--- src/rtl/mem28x32_regfile.sv ---
// 32 x 28-bit register-file memory for the IFFT sample banks.
// It has one synchronous write port, one combinational read port, and all 32 entries exposed in parallel.
module mem28x32_regfile #(
    parameter int DW    = 28,
    parameter int DEPTH = 32,
    parameter int AW    = 5
) (
    input  logic          clk,
    input  logic          rst,
    input  logic [AW-1:0] wr_addr,
    input  logic [DW-1:0] wr_data,
    input  logic          wr_en,
    input  logic [AW-1:0] rd_addr,
    output logic [DW-1:0] rd_data,
    output logic [DW-1:0] q0,
    output logic [DW-1:0] q1,
    output logic [DW-1:0] q2,
    output logic [DW-1:0] q3,
    output logic [DW-1:0] q4,
    output logic [DW-1:0] q5,
    output logic [DW-1:0] q6,
    output logic [DW-1:0] q7,
    output logic [DW-1:0] q8,
    output logic [DW-1:0] q9,
    output logic [DW-1:0] q10,
    output logic [DW-1:0] q11,
    output logic [DW-1:0] q12,
    output logic [DW-1:0] q13,
    output logic [DW-1:0] q14,
    output logic [DW-1:0] q15,
    output logic [DW-1:0] q16,
    output logic [DW-1:0] q17,
    output logic [DW-1:0] q18,
    output logic [DW-1:0] q19,
    output logic [DW-1:0] q20,
    output logic [DW-1:0] q21,
    output logic [DW-1:0] q22,
    output logic [DW-1:0] q23,
    output logic [DW-1:0] q24,
    output logic [DW-1:0] q25,
    output logic [DW-1:0] q26,
    output logic [DW-1:0] q27,
    output logic [DW-1:0] q28,
    output logic [DW-1:0] q29,
    output logic [DW-1:0] q30,
    output logic [DW-1:0] q31
);

    logic [DW-1:0] mem [DEPTH];

    always_ff @(posedge clk or posedge rst) begin
        if (rst) begin
            for (int i = 0; i < DEPTH; i++) begin
                mem[i] <= '0;
            end
        end else if (wr_en) begin
            mem[wr_addr] <= wr_data;
        end
    end

    // There is no write-data bypass: the new value becomes visible only after the clock edge.
    assign rd_data = mem[rd_addr];

    assign q0  = mem[0];
    assign q1  = mem[1];
    assign q2  = mem[2];
    assign q3  = mem[3];
    assign q4  = mem[4];
    assign q5  = mem[5];
    assign q6  = mem[6];
    assign q7  = mem[7];
    assign q8  = mem[8];
    assign q9  = mem[9];
    assign q10 = mem[10];
    assign q11 = mem[11];
    assign q12 = mem[12];
    assign q13 = mem[13];
    assign q14 = mem[14];
    assign q15 = mem[15];
    assign q16 = mem[16];
    assign q17 = mem[17];
    assign q18 = mem[18];
    assign q19 = mem[19];
    assign q20 = mem[20];
    assign q21 = mem[21];
    assign q22 = mem[22];
    assign q23 = mem[23];
    assign q24 = mem[24];
    assign q25 = mem[25];
    assign q26 = mem[26];
    assign q27 = mem[27];
    assign q28 = mem[28];
    assign q29 = mem[29];
    assign q30 = mem[30];
    assign q31 = mem[31];

endmodule

--- config.mk ---
export PLATFORM = ihp-sg13g2
export DESIGN_NAME = mem28x32_regfile
export DESIGN_NICKNAME = d
export VERILOG_FILES = /design/src/rtl/mem28x32_regfile.sv
export SDC_FILE = /design/constraint.sdc
export NUM_CORES = 2
export LEC_CHECK = 0
export ABC_AREA = 1
export BUFFER_PORTS_ARGS = -buffer_cell sg13g2_buf_2
export CAP_MARGIN = 5
export CORE_UTILIZATION = 47
export DETAILED_ROUTE_END_ITERATION = 16
export PLACE_DENSITY = 0.78
export SYNTH_ARGS = -nofsm -noshare
export SYNTH_HDL_FRONTEND = slang
export SYNTH_SLANG_ARGS = --single-unit
--- constraint.sdc ---
create_clock -name clk -period 48.7 [get_ports clk]
set_input_delay 7.305 -clock clk [delete_from_list [all_inputs] [get_ports clk]]
set_output_delay 7.305 -clock clk [all_outputs]
set_load 0.05 [all_outputs]
--- ihp-sg13g2_excerpts/config.mk ---
# Some lines of ihp-sg13g2/config.mk
# The design's config.mk overrides what is set with ?=.
export DONT_USE_CELLS += \
sg13g2_lgcp_1 \
sg13g2_sighold \
sg13g2_slgcp_1 \
sg13g2_dfrbp_2
export IO_PLACER_V ?= Metal2
export IO_PLACER_H ?= Metal3
export MIN_ROUTING_LAYER    ?= Metal2
export MAX_ROUTING_LAYER    ?= Metal5
--- ihp-sg13g2_excerpts/tech.lef ---
# Some lines of ihp-sg13g2/lef/sg13g2_tech.lef
LAYER Metal2
  TYPE ROUTING ;
  DIRECTION VERTICAL ;
  PITCH 0.48 ;
  WIDTH 0.20 ;
END Metal2
LAYER Metal3
  TYPE ROUTING ;
  DIRECTION HORIZONTAL ;
  PITCH 0.42 ;
  WIDTH 0.20 ;
END Metal3
LAYER Metal4
  TYPE ROUTING ;
  DIRECTION VERTICAL ;
  PITCH 0.48 ;
  WIDTH 0.20 ;
END Metal4
LAYER Metal5
  TYPE ROUTING ;
  DIRECTION HORIZONTAL ;
  PITCH 0.42 ;
  WIDTH 0.20 ;
END Metal5
# Some lines of ihp-sg13g2/lef/sg13g2_stdcell.lef
SITE CoreSite
  CLASS CORE ;
  SIZE 0.48 BY 3.78 ;
END CoreSite
--- ihp-sg13g2_excerpts/setRC.tcl ---
# Some lines of ihp-sg13g2/setRC.tcl
# kohm/um and pF/um, for estimates until the routed wires are extracted.
set_layer_rc -layer Metal2 -resistance 2.53519E-03 -capacitance 1.69121E-04
set_layer_rc -layer Metal3 -resistance 1.54329E-03 -capacitance 1.82832E-04
set_layer_rc -layer Metal4 -resistance 6.31424E-04 -capacitance 1.66454E-04
set_layer_rc -layer Metal5 -resistance 6.84051E-04 -capacitance 8.57431E-05
set_wire_rc -signal -resistance 2.07259E-03 -capacitance 1.73072E-04
set_wire_rc -clock -resistance 2.48603E-03 -capacitance 1.44812E-04
--- ihp-sg13g2_excerpts/cells.lib ---
/* Excerpt of the cell library that the flow read, with its values unchanged. Cells: for some kinds
   of gate, the type with the most total area after synthesis. Some cells of the worst setup path
   after layout are included. Some of that path's arcs have their delay table, in full. The other
   tables are samples, cut to their first index points. Everything else is left out. */
/* ihp-sg13g2/lib/sg13g2_stdcell_typ_1p20V_25C.lib */
library (sg13g2_stdcell_typ_1p20V_25C) {
  delay_model : table_lookup;
  capacitive_load_unit (1,pf);
  leakage_power_unit : "1pW";
  time_unit : "1ns";
  voltage_unit : "1V";
  nom_temperature : 25;
  nom_voltage : 1.2;
  operating_conditions (sg13g2_stdcell_typ_1p20V_25C) {
    process : 1;
    temperature : 25;
    voltage : 1.2;
  }
  power_lut_template (POWER_7x7ds1) {
    variable_1 : input_transition_time;
    variable_2 : total_output_net_capacitance;
  }
  lu_table_template (TIMING_DELAY_7x7ds1) {
    variable_1 : input_net_transition;
    variable_2 : total_output_net_capacitance;
  }
  power_lut_template (passive_POWER_7x1ds1) {
    variable_1 : input_transition_time;
  }
  cell (sg13g2_buf_1) {
    area : 7.2576;
    pin (X) {
      direction : "output";
      function : "A";
      timing () {
        related_pin : "A";
        timing_sense : positive_unate;
        timing_type : combinational;
        cell_rise (TIMING_DELAY_7x7ds1) {
          index_1 ("0.0186, 0.0966, 0.174, 0.3294, 0.6408, 1.263, 2.5074");
          index_2 ("0.001, 0.0234, 0.039, 0.0648, 0.108, 0.18, 0.3");
          values ( \
            "0.0497009, 0.115315, 0.158891, 0.230819, 0.350969, 0.551218, 0.884669", \
            "0.0829743, 0.149228, 0.192875, 0.26469, 0.385024, 0.585176, 0.91895", \
            "0.103788, 0.170779, 0.214343, 0.286279, 0.406452, 0.606907, 0.940268", \
            "0.132908, 0.202704, 0.246186, 0.317797, 0.437829, 0.63809, 0.971759", \
            "0.172056, 0.249008, 0.292117, 0.363637, 0.483223, 0.683356, 1.01661", \
            "0.224761, 0.315172, 0.358203, 0.429152, 0.5489, 0.747993, 1.08054", \
            "0.295565, 0.406667, 0.45348, 0.525325, 0.64542, 0.845755, 1.1786" \
          );
        }
      }
    }
    pin (A) {
      direction : "input";
      capacitance : 0.00226339;
    }
  }
  cell (sg13g2_dfrbpq_1) {
    area : 48.9888;
    cell_leakage_power : 510.516;
    pin (Q) {
      direction : "output";
      function : "IQ";
    }
    pin (CLK) {
      direction : "input";
      capacitance : 0.00276968;
      internal_power () {
        rise_power (passive_POWER_7x1ds1) {
          index_1 ("0.0186, 0.0966");
          values ( \
            "0.0110468, 0.0106605" \
          );
        }
      }
    }
    pin (D) {
      direction : "input";
      capacitance : 0.00141962;
    }
    pin (RESET_B) {
      direction : "input";
      capacitance : 0.00508666;
    }
    ff (IQ,IQN) {
      clear : "RESET_B'";
      clocked_on : "CLK";
      next_state : "D";
    }
  }
  cell (sg13g2_inv_8) {
    area : 18.144;
    pin (Y) {
      direction : "output";
      function : "!(A)";
      timing () {
        related_pin : "A";
        timing_sense : negative_unate;
        timing_type : combinational;
        cell_rise (TIMING_DELAY_7x7ds1) {
          index_1 ("0.0186, 0.0966, 0.174, 0.3294, 0.6408, 1.263, 2.5074");
          index_2 ("0.001, 0.1872, 0.312, 0.5184, 0.864, 1.44, 2.4");
          values ( \
            "0.0163317, 0.0846279, 0.12808, 0.199868, 0.319812, 0.520044, 0.853016", \
            "0.0300496, 0.127015, 0.172225, 0.244338, 0.364367, 0.565383, 0.897713", \
            "0.0366033, 0.160663, 0.211124, 0.285928, 0.406703, 0.606652, 0.940107", \
            "0.0441293, 0.212411, 0.276005, 0.363332, 0.492021, 0.694798, 1.02802", \
            "0.0523154, 0.28743, 0.373348, 0.487656, 0.642536, 0.864862, 1.20697", \
            "0.0593359, 0.384414, 0.507394, 0.663035, 0.869787, 1.14378, 1.53119", \
            "0.062054, 0.504316, 0.679407, 0.904246, 1.1909, 1.56416, 2.05753" \
          );
        }
      }
    }
    pin (A) {
      direction : "input";
      capacitance : 0.0224507;
    }
  }
  cell (sg13g2_nand2_1) {
    area : 7.2576;
    cell_leakage_power : 81.2456;
    pin (Y) {
      direction : "output";
      function : "!(A*B)";
      timing () {
        related_pin : "A";
        timing_sense : negative_unate;
        timing_type : combinational;
        cell_fall (TIMING_DELAY_7x7ds1) {
          index_1 ("0.0186, 0.0966, 0.174, 0.3294, 0.6408, 1.263, 2.5074");
          index_2 ("0.001, 0.0234, 0.039, 0.0648, 0.108, 0.18, 0.3");
          values ( \
            "0.0301493, 0.124142, 0.187883, 0.29313, 0.469409, 0.762919, 1.25192", \
            "0.0529312, 0.165599, 0.230177, 0.335584, 0.511926, 0.805905, 1.2946", \
            "0.0657727, 0.201198, 0.27019, 0.377409, 0.55381, 0.84744, 1.33675", \
            "0.083334, 0.257155, 0.338092, 0.455491, 0.636576, 0.930417, 1.41947", \
            "0.108238, 0.339725, 0.442995, 0.58445, 0.789091, 1.09727, 1.58804", \
            "0.142924, 0.458353, 0.594399, 0.778627, 1.03151, 1.38982, 1.91688", \
            "0.191579, 0.617376, 0.80621, 1.05328, 1.38733, 1.84044, 2.47157" \
          );
        }
      }
      internal_power () {
        related_pin : "B";
        rise_power (POWER_7x7ds1) {
          index_1 ("0.0186, 0.0966");
          index_2 ("0.001, 0.0234, 0.039");
          values ( \
            "0.00191815, 0.00206323, 0.00203896", \
            "0.00176814, 0.00192937, 0.00193448" \
          );
        }
      }
    }
    pin (A) {
      direction : "input";
      capacitance : 0.00288593;
    }
    pin (B) {
      direction : "input";
      capacitance : 0.00297812;
    }
  }
  cell (sg13g2_o21ai_1) {
    area : 9.072;
    cell_leakage_power : 126.64;
    pin (Y) {
      direction : "output";
      function : "!((A1+A2)*B1)";
    }
    pin (A1) {
      direction : "input";
      capacitance : 0.00337155;
    }
    pin (A2) {
      direction : "input";
      capacitance : 0.0033406;
    }
    pin (B1) {
      direction : "input";
      capacitance : 0.00320963;
    }
  }
}
=== The excerpt's cells in the synthesized netlist ===
{| class="wikitable"
|+ Cells by type
! cell type !! number !! total area (sq um)
|-
| dfrbpq_1 || 896 || 43894.0
|-
| nand2_1 || 1697 || 12316.1
|-
| o21ai_1 || 901 || 8173.9
|-
| buf_1 || 87 || 631.4
|-
| inv_8 || 4 || 72.6
|-
| other types (17) || 1728 || 20147.1
|-
| all cells || 5313 || 85235.1
|}

=== Slew, load and delay along the final worst setup path ===
Extracted parasitics: loads include the wires, and delays are computed at the effective capacitance, not at the whole load.

* Path kind: input port to output port
* Input arrival: 7.3050 ns

{| class="wikitable"
|+ Arc by arc
! cell type !! arc !! edge in and out !! wire delay to the input (ns) !! slew at the input (ns) !! load capacitance (pF) !! cell delay (ns)
|-
| buf_2 || A to X || fall to fall || 0.0000 || 0.0001 || 0.0440 || 0.1088
|-
| inv_8 || A to Y || fall to rise || 0.0016 || 0.0796 || 0.0328 || 0.0424
|-
| buf_1 || A to X || rise to rise || 0.0005 || 0.0335 || 0.0263 || 0.1296
|-
| buf_1 || A to X || rise to rise || 0.0002 || 0.1129 || 0.0491 || 0.2245
|-
| buf_1 || A to X || rise to rise || 0.0018 || 0.2047 || 0.0340 || 0.2064
|-
| buf_1 || A to X || rise to rise || 0.0008 || 0.1449 || 0.0378 || 0.2025
|-
| buf_1 || A to X || rise to rise || 0.0010 || 0.1599 || 0.0749 || 0.3075
|-
| buf_1 || A to X || rise to rise || 0.0060 || 0.3088 || 0.0287 || 0.2130
|-
| buf_1 || A to X || rise to rise || 0.0007 || 0.1246 || 0.0391 || 0.2004
|-
| buf_1 || A to X || rise to rise || 0.0008 || 0.1646 || 0.0295 || 0.1849
|-
| buf_1 || A to X || rise to rise || 0.0005 || 0.1266 || 0.0287 || 0.1723
|-
| nand2b_1 || B to Y || rise to fall || 0.0003 || 0.1233 || 0.0036 || 0.0790
|-
| nand3_1 || A to Y || fall to rise || 0.0000 || 0.0455 || 0.0055 || 0.0478
|-
| nand2_1 || A to Y || rise to fall || 0.0001 || 0.0586 || 0.0150 || 0.1066
|-
| nand2_1 || A to Y || fall to rise || 0.0003 || 0.0996 || 0.0177 || 0.1087
|-
| nand3_1 || A to Y || rise to fall || 0.0004 || 0.1158 || 0.0108 || 0.1400
|-
| nand3_1 || B to Y || fall to rise || 0.0002 || 0.1257 || 0.0035 || 0.0724
|-
| nand2_1 || A to Y || rise to fall || 0.0000 || 0.0610 || 0.0333 || 0.1868
|-
| buf_2 || A to X || fall to fall || 0.0015 || 0.1960 || 0.0548 || 0.1996
|}

* Arrival: 10.2564 ns
* Required time: 41.3950 ns
* Slack: 31.1386 ns

==> results.md <==
* Clock Path Buffers at 4
* IO Pins at 965
* Gates resized, CTS repair at 0
* Most used cell, CP: buf_1
* Unique cell type count in the Yosys netlist at 22
* Syn-to-layout area delta at 16.15%
* Synth Warn # at 1
* # H-tree levels at 5
* CP top delay family: buffers and inverters
* Clock slew at reported path FFs at 0.02 ns
* Total Wirelength at 284.8 mm
* Mapped Area at 85,240 um^2
* Die area at 212,400 um^2
* RSZ-0062 raised after global routing: false
* Row count at 112
* Total GRT Usage at 16.59%
* Max-fanout violation count at 1
* Largest net degree at the start of global routing at 17
* # setup viols final at 0
* Layout Nets at 6,814
* Total CTS buffers at 162
* Syn Nets at 5,354
* Leak pwr at 5.781 uW
* Initial Util at 47.34%
* Peak supply drop at 0.6308 mV
* Hold WC Path Type: register to register
* Core Region at 180,000 um^2
* Setup TNS at 0 ns
* Pwr Density at 26.54 nW/um^2
* Mux cell area share after synthesis at 0%
* Status: finished with violations
* Vias in the first global route at 42,540
* Final Power at 2627 uW
* Post-synthesis simple-gate area fraction at 26.54%
* Max stage delay on crit path at 0.31 ns
* Fillers at 9,615
* Seq/Total Area, Yosys at 51.50%
* Worst Tran Pin Value at 1.346 ns
* Compound-Gate Fraction of Synth Area at 10.22%
* Commonest cells after routing, fill and taps aside: nand2_1 (1,697), buf_2 (964), o21ai_1 (901)
* Most common cell after layout, fill and taps aside: nand2_1
* Clk_skew at 0 ns
* Tapcells inserted at 0
* Post-synthesis xor/xnor area fraction at 0%
* Via density at 6.832
* Worst EP required at 41.40 ns
* Antenna-violating nets left at 0
* Worst Path Arrival at 10.26 ns
* Worst slew margin at 46.30%
* Pins over their slew limit at 0
* DR DRC count at 0
* Proportion of layout cells with a drive suffix above 1 at 18.72%
* Critical path's slowest cell: buf_1
* Initial antenna violation count at 1
* Drt pass-1 iters at 5
* Hold_ws at 0.3015 ns
* GPL Wtd Cong at 0.6648
* CP Capture Type: output port
* Fmax at 0.05694 GHz
* MaxCap Viol Count at 0
* First-pass GRT wire length at 391.5 mm
* Area of the multi-input gates at 31,330 um^2
* Post-synthesis register bit count at 896
* Port Buf Inserts at 964
* Largest fanout on the critical path at 8
* CTS sink cnt at 896
* Setup crit start kind: primary input
* First DRT Iteration DRCs at 4,976
* Final min period at 17.56 ns
* CTS root buf: buf_16
* Register area at 43,890 um^2
* Primary FF master, synth: dfrbpq_1
* Routed length per instance at 41.95 um
* Die W at 460.9 um
* # hold bufs at CTS at 0
* Setup bufs post-CTS at 0
* Via count at 46,380
* Cells along the critical path: buf_2, inv_8, buf_1, buf_1, buf_1, buf_1, buf_1, buf_1, buf_1, buf_1, buf_1, nand2b_1, nand3_1, nand2_1, nand2_1, nand3_1, nand3_1, nand2_1, buf_2
* Hold Violations, Final at 0
* Violated checks: fanout limit
* DP Wirelength at 232.8 mm
* DIE HEIGHT at 460.9 um
* CP Class: primary input to output port
* WP buf/inv at 12
* Post-synthesis cell count at 5,313
* Part of the cycle the worst path needs at 36.06%
* Largest family of logic cells by synthesized area: simple AND/OR/NAND/NOR gates
* Mean post-synth cell area at 16.04 um^2
* Worst-Skew Late Latency at 0.41 ns
* Global route total overflow at 0
* CTS tree: built
==> cell usage after synthesis, types with 4 or more instances <==
master / n / area [um^2]
nand3_1: 559 / 5071
inv_1: 174 / 947.1
nand3b_1: 62 / 787.4
o21ai_1: 901 / 8174
buf_8: 267 / 6298
dfrbpq_1: 896 / 43890
a21oi_1: 58 / 526.2
nand2_1: 1697 / 12320
nor3_1: 4 / 36.29
nand2b_1: 255 / 2313
inv_8: 4 / 72.58
nor3_2: 8 / 130.6
nor2_1: 80 / 580.6
buf_16: 15 / 680.4
buf_2: 50 / 453.6
nand2_2: 112 / 1219
buf_1: 87 / 631.4
buf_4: 62 / 899.9
nor2b_1: 18 / 163.3
==> layer usage <==
metal   wire (um)  part of all wire (%)  GRT usage [%]  up-vias
Metal5       1358                  0.48         0.1312        -
Metal4      27190                   9.5          1.762      113
Metal3     129800                    46          27.06     3021
Metal2     126400                    44          38.57    22340
Metal1          -                     -              -    20910
==> path summary, 6_finish.rpt <==
path / from / end / slack (ns) / cells past startpoint
min in group asynchronous: rst / q5[26] / 7.48 / 3
max reg2reg: q25[23] / q25[23] / 48.14 / 2
min: q5[25] / q5[25] / 0.30 / 2
min reg2reg: q5[25] / q5[25] / 0.30 / 2
max: rd_addr[2] / rd_data[5] / 31.14 / 19
max in group asynchronous: rst / q13[6] / 39.10 / 11
==> cells by family (layout without fill, tap and decap cells) <==
family                 Yosys count  count (layout)
other                            0               1
buffers and inverters          662            2137
DFF                            896             896
AOI/OAI and AO/OA              960             960
and+or+nand+nor               2795            2795
==> where the power goes <==
group / switching (uW) / internal (uW)
sequential: 101 / 1180
combinational: 414 / 150
clock: 250 / 532
total: 765 / 1860
==> through the flow <==
stage | setup WS [ns] | cell area, um^2 | std cells | util, %
2_1_floorplan | 26.18 | 85240 | 5313 | -
3_3_place_gp | 31.34 | 90920 | 6609 | 50.50
3_5_place_dp | 31.26 | 90920 | 6609 | 50.50
4_1_cts | 31.24 | 99000 | 6788 | 54.99
5_1_grt | 30.98 | 99000 | 6788 | 54.99
6_report | 31.14 | 99000 | 6789 | 54.99
==> cell type report <==
type	instances	share of cell area, %
clock inverter	1	0.007331
antenna	1	0.005498
clock buffer	178	8.155
inverter	181	1.056
sequential	896	44.34
multi-input combinational	3755	31.65
timing repair buffer	1777	14.79
==> tightest hold or removal path: stages (launching register included) <==
cell	delay, ns
dfrbpq_1	0.18
nand2_1	0.04
o21ai_1	0.04
(Power assumes the default switching activity.)
